===== config.mk =====
export PLATFORM = ihp-sg13g2
export DESIGN_NAME = max_three_feeder
export DESIGN_NICKNAME = d
export VERILOG_FILES = /design/src/rtl/max_three_pkg.sv /design/src/rtl/max_three_feeder.sv
export SDC_FILE = /design/constraint.sdc
export NUM_CORES = 1
export LEC_CHECK = 0
export BUFFER_PORTS_ARGS = -buffer_cell sg13g2_buf_2
export CORE_MARGIN = 35
export CORE_UTILIZATION = 40
export DETAILED_ROUTE_END_ITERATION = 16
export PLACE_DENSITY_LB_ADDON = 0.2
export SETUP_SLACK_MARGIN = 0.2
export SKIP_CTS_REPAIR_TIMING = 1
export SKIP_LAST_GASP = 1
export SYNTH_ARGS = -nofsm -noshare
export SYNTH_HDL_FRONTEND = slang
export SYNTH_SLANG_ARGS = --single-unit

===== constraint.sdc =====
create_clock -name ap_clk -period 2.65 [get_ports ap_clk]
set_clock_uncertainty 0.15 [all_clocks]
set_input_delay 0.3975 -clock ap_clk [delete_from_list [all_inputs] [get_ports ap_clk]]
set_output_delay 0.3975 -clock ap_clk [all_outputs]
set_load 0.03 [all_outputs]

===== src/rtl/max_three_pkg.sv =====
// Shared definitions for the max-of-three operand feeder: default widths,
// FSM state encoding and operand slot encoding.
package max_three_pkg;

    localparam int DEF_DATA_W = 32;
    localparam int DEF_CNT_W  = 8;

    typedef enum logic [2:0] {
        ST_IDLE    = 3'd0,
        ST_COLLECT = 3'd1,
        ST_EVAL    = 3'd2,
        ST_OUT     = 3'd3,
        ST_DONE    = 3'd4
    } state_t;

    typedef enum logic [1:0] {
        SLOT_A = 2'd0,
        SLOT_B = 2'd1,
        SLOT_C = 2'd2
    } slot_t;

    // Slot C wraps back to A so the next triple starts cleanly.
    function automatic slot_t next_slot(input slot_t s);
        case (s)
            SLOT_A:  next_slot = SLOT_B;
            SLOT_B:  next_slot = SLOT_C;
            default: next_slot = SLOT_A;
        endcase
    endfunction

endpackage


===== src/rtl/max_three_feeder.sv =====
// Operand sequencer for an external max-of-three core: packs stream words into
// (a, b, c) triples, registers the core result and streams it out per ap_start batch.
module max_three_feeder
    import max_three_pkg::*;
#(
    parameter int DATA_W = DEF_DATA_W,
    parameter int CNT_W  = DEF_CNT_W
) (
    input  logic              ap_clk,
    input  logic              ap_rst,
    input  logic              ap_start,
    output logic              ap_done,
    output logic              ap_idle,
    output logic              ap_ready,
    input  logic [CNT_W-1:0]  n_triples,
    input  logic [DATA_W-1:0] in_data,
    input  logic              in_valid,
    output logic              in_ready,
    output logic [DATA_W-1:0] op_a,
    output logic [DATA_W-1:0] op_b,
    output logic [DATA_W-1:0] op_c,
    input  logic [DATA_W-1:0] core_ret,
    output logic [DATA_W-1:0] out_data,
    output logic              out_valid,
    input  logic              out_ready
);

    state_t           r_state;
    state_t           w_state_nxt;
    slot_t            r_slot;
    logic [CNT_W-1:0] r_count;
    logic [CNT_W-1:0] r_n;
    logic [CNT_W-1:0] w_count_inc;

    // Width-exact increment: n = 2^CNT_W-1 is reached by count = 2^CNT_W-2, never wrapping.
    assign w_count_inc = r_count + {{(CNT_W-1){1'b0}}, 1'b1};

    always_ff @(posedge ap_clk) begin
        if (ap_rst) begin
            r_state  <= ST_IDLE;
            r_slot   <= SLOT_A;
            r_count  <= '0;
            r_n      <= '0;
            op_a     <= '0;
            op_b     <= '0;
            op_c     <= '0;
            out_data <= '0;
        end else begin
            r_state <= w_state_nxt;
            case (r_state)
                ST_IDLE: begin
                    if (ap_start) begin
                        r_n     <= n_triples;
                        r_count <= '0;
                        r_slot  <= SLOT_A;
                    end
                end
                ST_COLLECT: begin
                    if (in_valid) begin
                        case (r_slot)
                            SLOT_A:  op_a <= in_data;
                            SLOT_B:  op_b <= in_data;
                            default: op_c <= in_data;
                        endcase
                        r_slot <= next_slot(r_slot);
                    end
                end
                ST_EVAL: begin
                    out_data <= core_ret;
                end
                ST_OUT: begin
                    if (out_ready) begin
                        r_count <= w_count_inc;
                    end
                end
                default: begin
                end
            endcase
        end
    end

    always_comb begin
        w_state_nxt = r_state;
        case (r_state)
            ST_IDLE: begin
                if (ap_start) begin
                    w_state_nxt = (n_triples == '0) ? ST_DONE : ST_COLLECT;
                end
            end
            ST_COLLECT: begin
                if (in_valid && (r_slot == SLOT_C)) begin
                    w_state_nxt = ST_EVAL;
                end
            end
            ST_EVAL: begin
                w_state_nxt = ST_OUT;
            end
            ST_OUT: begin
                if (out_ready) begin
                    w_state_nxt = (w_count_inc == r_n) ? ST_DONE : ST_COLLECT;
                end
            end
            ST_DONE: begin
                w_state_nxt = ST_IDLE;
            end
            default: begin
                w_state_nxt = ST_IDLE;
            end
        endcase
    end

    // Handshake and control outputs decode purely from the registered state.
    assign ap_idle   = (r_state == ST_IDLE);
    assign in_ready  = (r_state == ST_COLLECT);
    assign out_valid = (r_state == ST_OUT);
    assign ap_done   = (r_state == ST_DONE);
    assign ap_ready  = (r_state == ST_DONE);

endmodule

Word level (Yosys, flattened, before mapping)
Index checks and enable logic that the tools add are counted. Widths: inputs -> output; s select.

Flip-flop bits (word level): 149. Output and inout bits: 133.

$add $sub $neg: 1. Eq/ne operators: 11. Muxes and demuxes: 13. Bitwise logic cells: 1. Reductions and logical operators: 14.

Operator list (number): $reduce_and 3->1 (6); $mux 8 (2); $pmux 8 s2 (1); $mux 3 (5); $pmux 3 s4 (1); $add 8x1->8 const B (1); $eq 8x8->1 (1); $logic_not 8->1 (1); $pmux 2 s2 (2); $eq 3x2->1 const B (2); $mux 2 (2); $ne 2x1->1 const B (2); $ne 2x2->1 const B (2); $reduce_bool 2->1 (2); $eq 3x1->1 const B (1); $eq 3x3->1 const B (1); $logic_not 3->1 (1); $eq 2x1->1 const B (1); $eq 2x2->1 const B (1); $logic_not 2->1 (1); $reduce_and 2->1 (1); $reduce_or 2->1 (1); $logic_and 1x1->1 (1); $not 1->1 (1).

Logic depth before layout (Yosys ltp)
Gate-level depths: netlist (run 1).

Depth after elaboration: 5. Gate-level depth with buffers: 8. Gate-level depth less buffers: 5.

Worst setup path before layout (run 1)
OpenSTA, ideal clock, no wires.

Path type: register to output. Start: register r_state[1]. End: output ap_ready. Data arrival time: 0.773 ns. Required time: 2.102 ns. Path slack: 1.330 ns. Stages on the path, launching flop included: 5. Buffers on the path: 2. Cell sequence: dfrbpq_1 buf_1 nor2_1 and2_1 buf_1.

Longest elaborated chain between the ends: 1.

RTL lines: start: declaration (RTL line max_three_feeder.sv:28) `state_t r_state;`; start signal: assignment (RTL line max_three_feeder.sv:49) `r_state <= w_state_nxt;`; $eq 3x3->1; end: declaration (RTL line max_three_feeder.sv:14) `output logic ap_ready,`.

No other way between the ends.

Worst setup path in the final report (run 1)
Start: register r_state[1]. End: output ap_idle.

Longest elaborated chain between the ends: 1.

RTL lines: $logic_not 3->1 (RTL line max_three_feeder.sv:113) `assign ap_idle = (r_state == ST_IDLE);`; end: declaration (RTL line max_three_feeder.sv:13) `output logic ap_idle,`.

No other way between the ends.

==> flow_summary.ini, run 1 <==
[worst_setup_path]
cp.arrival_ns = 1.18
crit_path_end_kind = output port
ff2ff_setup_slack_ns = 0.93
criticalPathCategory = reg -> out
worstSetupStartpointType = flop
cp_max_fo = 8
cp.required_ns = 2.10

[detailed_routing]
post_drt_via_cell_ratio = 5.10
drt-total-wl_mm = 31.3
drc = 0
wl_per_cell_microns = 27.2
ant_nets = 0
via_count = 5884
firstDrtPassIters = 4
drt-initial-drc-count = 222

[power_and_ir_drop]
swShare = 0.161
power_frac_seq = 0.525
cellLeakagePower_nw = 907
power_frac_comb = 0.038
clkPwrFrac = 0.437
vdd_ir_drop_max_mv = 8.78
power.density_nw_per_um2 = 356
p_int_w = 0.00497
power_switching_w = 0.000952

[layout]
fillers = 1728
area_growth_syn_to_layout_pct = 34.4
final_nets = 1222
drive_above_1_share = 0.231
final_cell_count_no_fill = 1154
n_antenna_cell = 0
seqCellArea_sq_um = 7300
final_util = 0.557
multi_input_area_sq_um = 4320

[floorplan]
taps = 0
die_h_microns = 246
die_w_microns = 246
initial_core_util = 0.414
die_area_sq_um = 60500
coreArea_sq_um = 29900
rows = 45
pin_count = 210

[clock_network]
numCtsBuffers = 49
cts.sinks = 149
clk_latency_ns = 0.37
cts_tree = done
cts_root_buf = buf_8
path_clk_slew_ns = 0.03
htree_levels = 5
clock_path_buffers = 3

[placement]
hpwl_mm = 25.9
portBuffers = 209
globalplace.congestion = 0.573
placed_cells = 1094

[synth]
post-synth-top-count-cell = nand2_1
synth_area_leaders = dfrbpq_1, nand2_1, a21oi_1, buf_8, buf_1
synth_top_area_frac = 0.589
ys_seq_area_frac = 0.589
synth_ff_type = dfrbpq_1
ys_ff_latch = 149
yosysTopAreaCell = dfrbpq_1
synthCells = 731
yosys-top-cells-count = nand2_1, a21oi_1, dfrbpq_1, buf_1, nor2_1
yosys.cell_types.count = 31
syn_area_per_cell_sq_um = 16.9
synth_area_sq_um = 12400
ys_warn_count = 1

[sta]
relSlewSlack = 0.899
finalSetupViolations = 0
hold_violations = 0
fin_crit_sh = 0.653
fin_setup_tns_ns = 0
drv_fanout = 1
max_freq_ghz = 0.578
final.min_clock_period_ns = 1.73
maxSlewViolCount = 0
tightestPinTransition_ns = 0.253
rsz0062_at_grt = no

[global_route]
grt_max_degree = 17
grt_overflow_total = 0
use_metal3 = 0.120
grt_pass1_wl_mm = 46.7
grt_pass1_vias = 6392
grt_util_all_layers = 0.0684
global_route.usage.metal2 = 0.157
antenna_found_initial = 0
busiest_layer = Metal2
metal4_usage = 0

[worst_hold_path]
hp-class = in -> reg

[status]
status = finished, violations left
failed_checks = fanout limit

[job]
maxCapViolations = 0
==> sequential cells by signal, indices dropped and copies added (netlist names) <==
| signal | flops |
|---|---|
| op_a | 32 |
| op_b | 32 |
| op_c | 32 |
| out_data | 32 |
| r_count | 8 |
| r_n | 8 |
| r_state | 3 |
| r_slot | 2 |
==> metal layers <==
| layer | wire [microns] | share of wire |
|---|---|---|
| Metal5 | 0 | 0 |
| Metal4 | 406 | 0.013 |
| Metal3 | 15200 | 0.49 |
| Metal2 | 15700 | 0.50 |
==> worst max-delay path: stages, from the launching register on <==
cell and delay, ns:
dfrbpq_1 0.24, buf_1 0.18, nor3_2 0.20, buf_2 0.19
==> final timing paths <==
kind	start	to	cells past startpoint
worst min-delay path	core_ret[10]	out_data[10]	3
worst max-delay path	r_state[1]	ap_idle	3
worst max register to register	r_state[2]	op_c[16]	7
worst min register to register	out_data[10]	out_data[10]	2
==> cell type report <==
cell class,count,share of cell area
tie,149,0.0650
inverter,4,0.00131
clock inverter,11,0.00360
multi-input combinational,520,0.260
timing repair buffer,272,0.142
sequential,149,0.439
clock buffer,49,0.0904
==> metrics by stage <==
| stage | worst slack (ns) | area [sq um] | power [W] | hold slack [ns] |
|---|---|---|---|---|
| floorplan | 1.33 | 13500 | 0.00326 | 0.136 |
| global placement | 0.821 | 15100 | 0.00336 | 0.135 |
| detailed placement | 0.799 | 15100 | 0.00336 | 0.139 |
| CTS | 0.898 | 16600 | 0.00595 | 0.0265 |
| global route | 0.725 | 16600 | 0.00609 | 0.0221 |
| finish | 0.920 | 16600 | 0.00592 | 0.0507 |
==> power groups by stage <==
stage / sequential (W) / combinational, W / clock (W)
2_1_floorplan: 0.00315 / 0.000107 / 0
3_3_place_gp: 0.00313 / 0.000227 / 0
3_5_place_dp: 0.00313 / 0.000228 / 0
4_1_cts: 0.00311 / 0.000229 / 0.00262
5_1_grt: 0.00311 / 0.000255 / 0.00273
6_report: 0.00311 / 0.000228 / 0.00259
==> cells by family (layout without fill, tap and decap cells) <==
| logic type | count (synthesis) | after routing | share of synthesized area |
|---|---|---|---|
| AO/OA/AOI/OAI | 166 | 166 | 0.123 |
| XOR/XNOR | 4 | 4 | 0.00469 |
| buffers and inverters | 61 | 336 | 0.0610 |
| flip-flops | 149 | 149 | 0.589 |
| multiplexers | 2 | 2 | 0.00293 |
| other | 1 | 149 | 0.000586 |
| AND/OR/NAND/NOR | 348 | 348 | 0.218 |
==> cells in the final DEF, fill, tap and decap left out, drive strengths merged, types with 2 or more instances in the layout <==
master / count
nand3b: 4
mux2: 2
o21ai: 11
dfrbpq: 149
and2: 9
tiehi: 149
nor4: 4
nand4: 3
or3: 3
a221oi: 3
buf: 321
nand2b: 5
xor2: 4
nor2b: 11
nor3: 4
nor2: 17
nand2: 281
a21oi: 151
nand3: 5
inv: 15
(Power assumes the default switching activity.)
==> inputs of run 2 (changes only) <==
--- a/config.mk
+++ b/config.mk
@@ -5,6 +5,7 @@
 export SDC_FILE = /design/constraint.sdc
 export NUM_CORES = 1
 export LEC_CHECK = 0
+export ABC_AREA = 1
 export BUFFER_PORTS_ARGS = -buffer_cell sg13g2_buf_2
 export CORE_MARGIN = 35
 export CORE_UTILIZATION = 40
==> constraint.sdc (replaced) <==
create_clock -name ap_clk -period 1.65 [get_ports ap_clk]
set_clock_uncertainty 0.15 [all_clocks]
set_input_delay 0.2475 -clock ap_clk [delete_from_list [all_inputs] [get_ports ap_clk]]
set_output_delay 0.2475 -clock ap_clk [all_outputs]
set_load 0.03 [all_outputs]
==> run 2 against run 1 <==
  * The flow still finishes with violations (fanout limit)
  * Register-to-register slack got worse by 0.68 ns
  * Final area up 9.8%
  * Final cell count grew 10%
  * Flip-flop and latch count is the same
  * Setup slack worse by 0.67 ns
  * Routed wire length increased by 3.5%
  * Non-clock buffer count increased by 114
  * Sequential share of layout area shrank 3.9 points
  * Largest cell class unchanged
==> flow_summary.ini, run 2 <==
[detailed_routing]
firstDrtPassIters = 4
post_drt_via_cell_ratio = 4.96
drt-initial-drc-count = 296
drt-total-wl_mm = 32.4
via_count = 6310
wl_per_cell_microns = 25.5
ant_nets = 0
drc = 0

[sta]
finalSetupViolations = 0
rsz0062_at_grt = yes
hold_violations = 0
max_freq_ghz = 0.715
final.min_clock_period_ns = 1.40
fin_setup_tns_ns = 0
tightestPinTransition_ns = 0.219
fin_crit_sh = 0.847
relSlewSlack = 0.913
whs_ns = 0.0256
drv_fanout = 1
maxSlewViolCount = 0

[worst_setup_path]
r2r-start = r_count[0]
worstSetupStartpointType = flop
ff2ff_setup_slack_ns = 0.25
cp.required_ns = 1.74
crit_path_end_kind = flop
cp.arrival_ns = 1.49
reg2regPathDepth = 9
criticalPathCategory = reg -> reg
cp_max_fo = 6
r2r_end = r_state[2]

[synth]
synth_top_area_frac = 0.610
yosys-top-cells-count = inv_1, dfrbpq_1, a21oi_1, o21ai_1, buf_1
synth_area_sq_um = 12000
yosys.cell_types.count = 25
post-synth-top-count-cell = inv_1
synthCells = 728
synth_area_leaders = dfrbpq_1, a21oi_1, o21ai_1, inv_1, buf_1
syn_area_per_cell_sq_um = 16.4
ys_ff_latch = 149
ys_seq_area_frac = 0.610
synth_ff_type = dfrbpq_1
ys_warn_count = 1
yosysTopAreaCell = dfrbpq_1

[global_route]
antenna_found_initial = 0
grt_max_degree = 17
grt_pass1_vias = 6143
grt_overflow_total = 0
grt_pass1_wl_mm = 43.7
grt_util_all_layers = 0.0668

[floorplan]
die_w_microns = 243
die_area_sq_um = 59100
taps = 0
coreArea_sq_um = 29400
die_h_microns = 243
pin_count = 210
rows = 45
initial_core_util = 0.407

[clock_network]
clock_path_buffers = 3
cts_root_buf = buf_8
numCtsBuffers = 49
path_clk_slew_ns = 0.03
htree_levels = 5
cts_tree = done
cts.sinks = 149
clk_latency_ns = 0.36

[power_and_ir_drop]
power.density_nw_per_um2 = 670
cellLeakagePower_nw = 830
power_w = 0.0122
vdd_ir_drop_max_mv = 8.97

[layout]
final_nets = 1341
final_cell_count_no_fill = 1273
mostFrequentLayoutCells = buf_2, inv_1, tiehi, a21oi_1, dfrbpq_1
n_antenna_cell = 0
fillers = 1520
drive_above_1_share = 0.246
final_util = 0.622
area_growth_syn_to_layout_pct = 52.7
mostFrequentLayoutCell = buf_2
multi_input_area_sq_um = 3410
seqCellArea_sq_um = 7300

[status]
failed_checks = fanout limit
status = finished, violations left

[placement]
globalplace.congestion = 0.581
hpwl_mm = 25.1
portBuffers = 209
placed_cells = 1126

[job]
maxCapViolations = 0

[worst_hold_path]
worstHoldStart = in_valid
hold_path_end = r_slot[1]
hp-class = in -> reg
hold_depth = 4
==> run 2: cell count changes in the layout (fill, tap and decap cells not counted), sizes merged, moves of 6 or more <==
cell,delta
nand2,-244
inv,+151
o21ai,+128
dlygate4sd3,+75
buf,+39
nor2b,-10
and2,-8
nand3,+7
nor2,-6
==> run 2: cell families after synthesis <==
logic type / Yosys count / synth area share
AOI/OAI and AO/OA: 292 / 0.222
xor gates and xnor gates: 4 / 0.00485
buffers and inverters: 204 / 0.106
other: 1 / 0.000606
and+or+nand+nor: 78 / 0.0567
DFF: 149 / 0.610
==> run 2: worst max-delay path by stage <==
stage / start / slack (ns) / end
2_1_floorplan: r_state[0] / 0.25 / op_a[13]
3_3_place_gp: r_state[0] / 0.18 / op_a[30]
3_5_place_dp: r_state[0] / 0.19 / op_a[1]
4_1_cts: r_state[2] / 0.16 / ap_idle
5_1_grt: r_count[2] / 0.14 / r_state[2]
6_report: r_count[0] / 0.25 / r_state[2]
==> run 2: cell type report <==
class	instances	share of cell area
clock buffer	49	0.0823
clock inverter	11	0.00328
inverter	155	0.0463
multi-input combinational	374	0.187
sequential	149	0.399
tie	149	0.0592
timing repair buffer	386	0.223
==> run 2: layer usage <==
metal | up-vias | track usage | wire, microns
Metal5 | - | 0 | 0
Metal4 | 0 | 0 | 659
Metal3 | 92 | 0.115 | 14900
Metal2 | 2807 | 0.155 | 16900
Metal1 | 3411 | - | -
==> run 2: power breakdown <==
| part | total, W | internal (W) | switching, W |
|---|---|---|---|
| Sequential | 0.00585 | 0.00566 | 0.000183 |
| Combinational | 0.00226 | 0.000836 | 0.00142 |
| Clock | 0.00414 | 0.00289 | 0.00125 |
| Total | 0.0122 | 0.00939 | 0.00285 |
==> run 2: worst max-delay path: stages, from the launching register on <==
cell	delay, ns
dfrbpq_2	0.20
nand3_1	0.18
nor2_2	0.12
nand3_1	0.16
nand2_1	0.09
nand2_2	0.06
xnor2_1	0.10
nor2_2	0.06
nand3_1	0.09
a21oi_2	0.07
==> run 2: through the flow <==
step,setup slack (ns),instance area [sq um]
4_1_cts,0.164,16900
5_1_grt,0.141,18300
2_1_floorplan,0.254,13000
6_report,0.252,18300
3_3_place_gp,0.182,15300
3_5_place_dp,0.191,15300
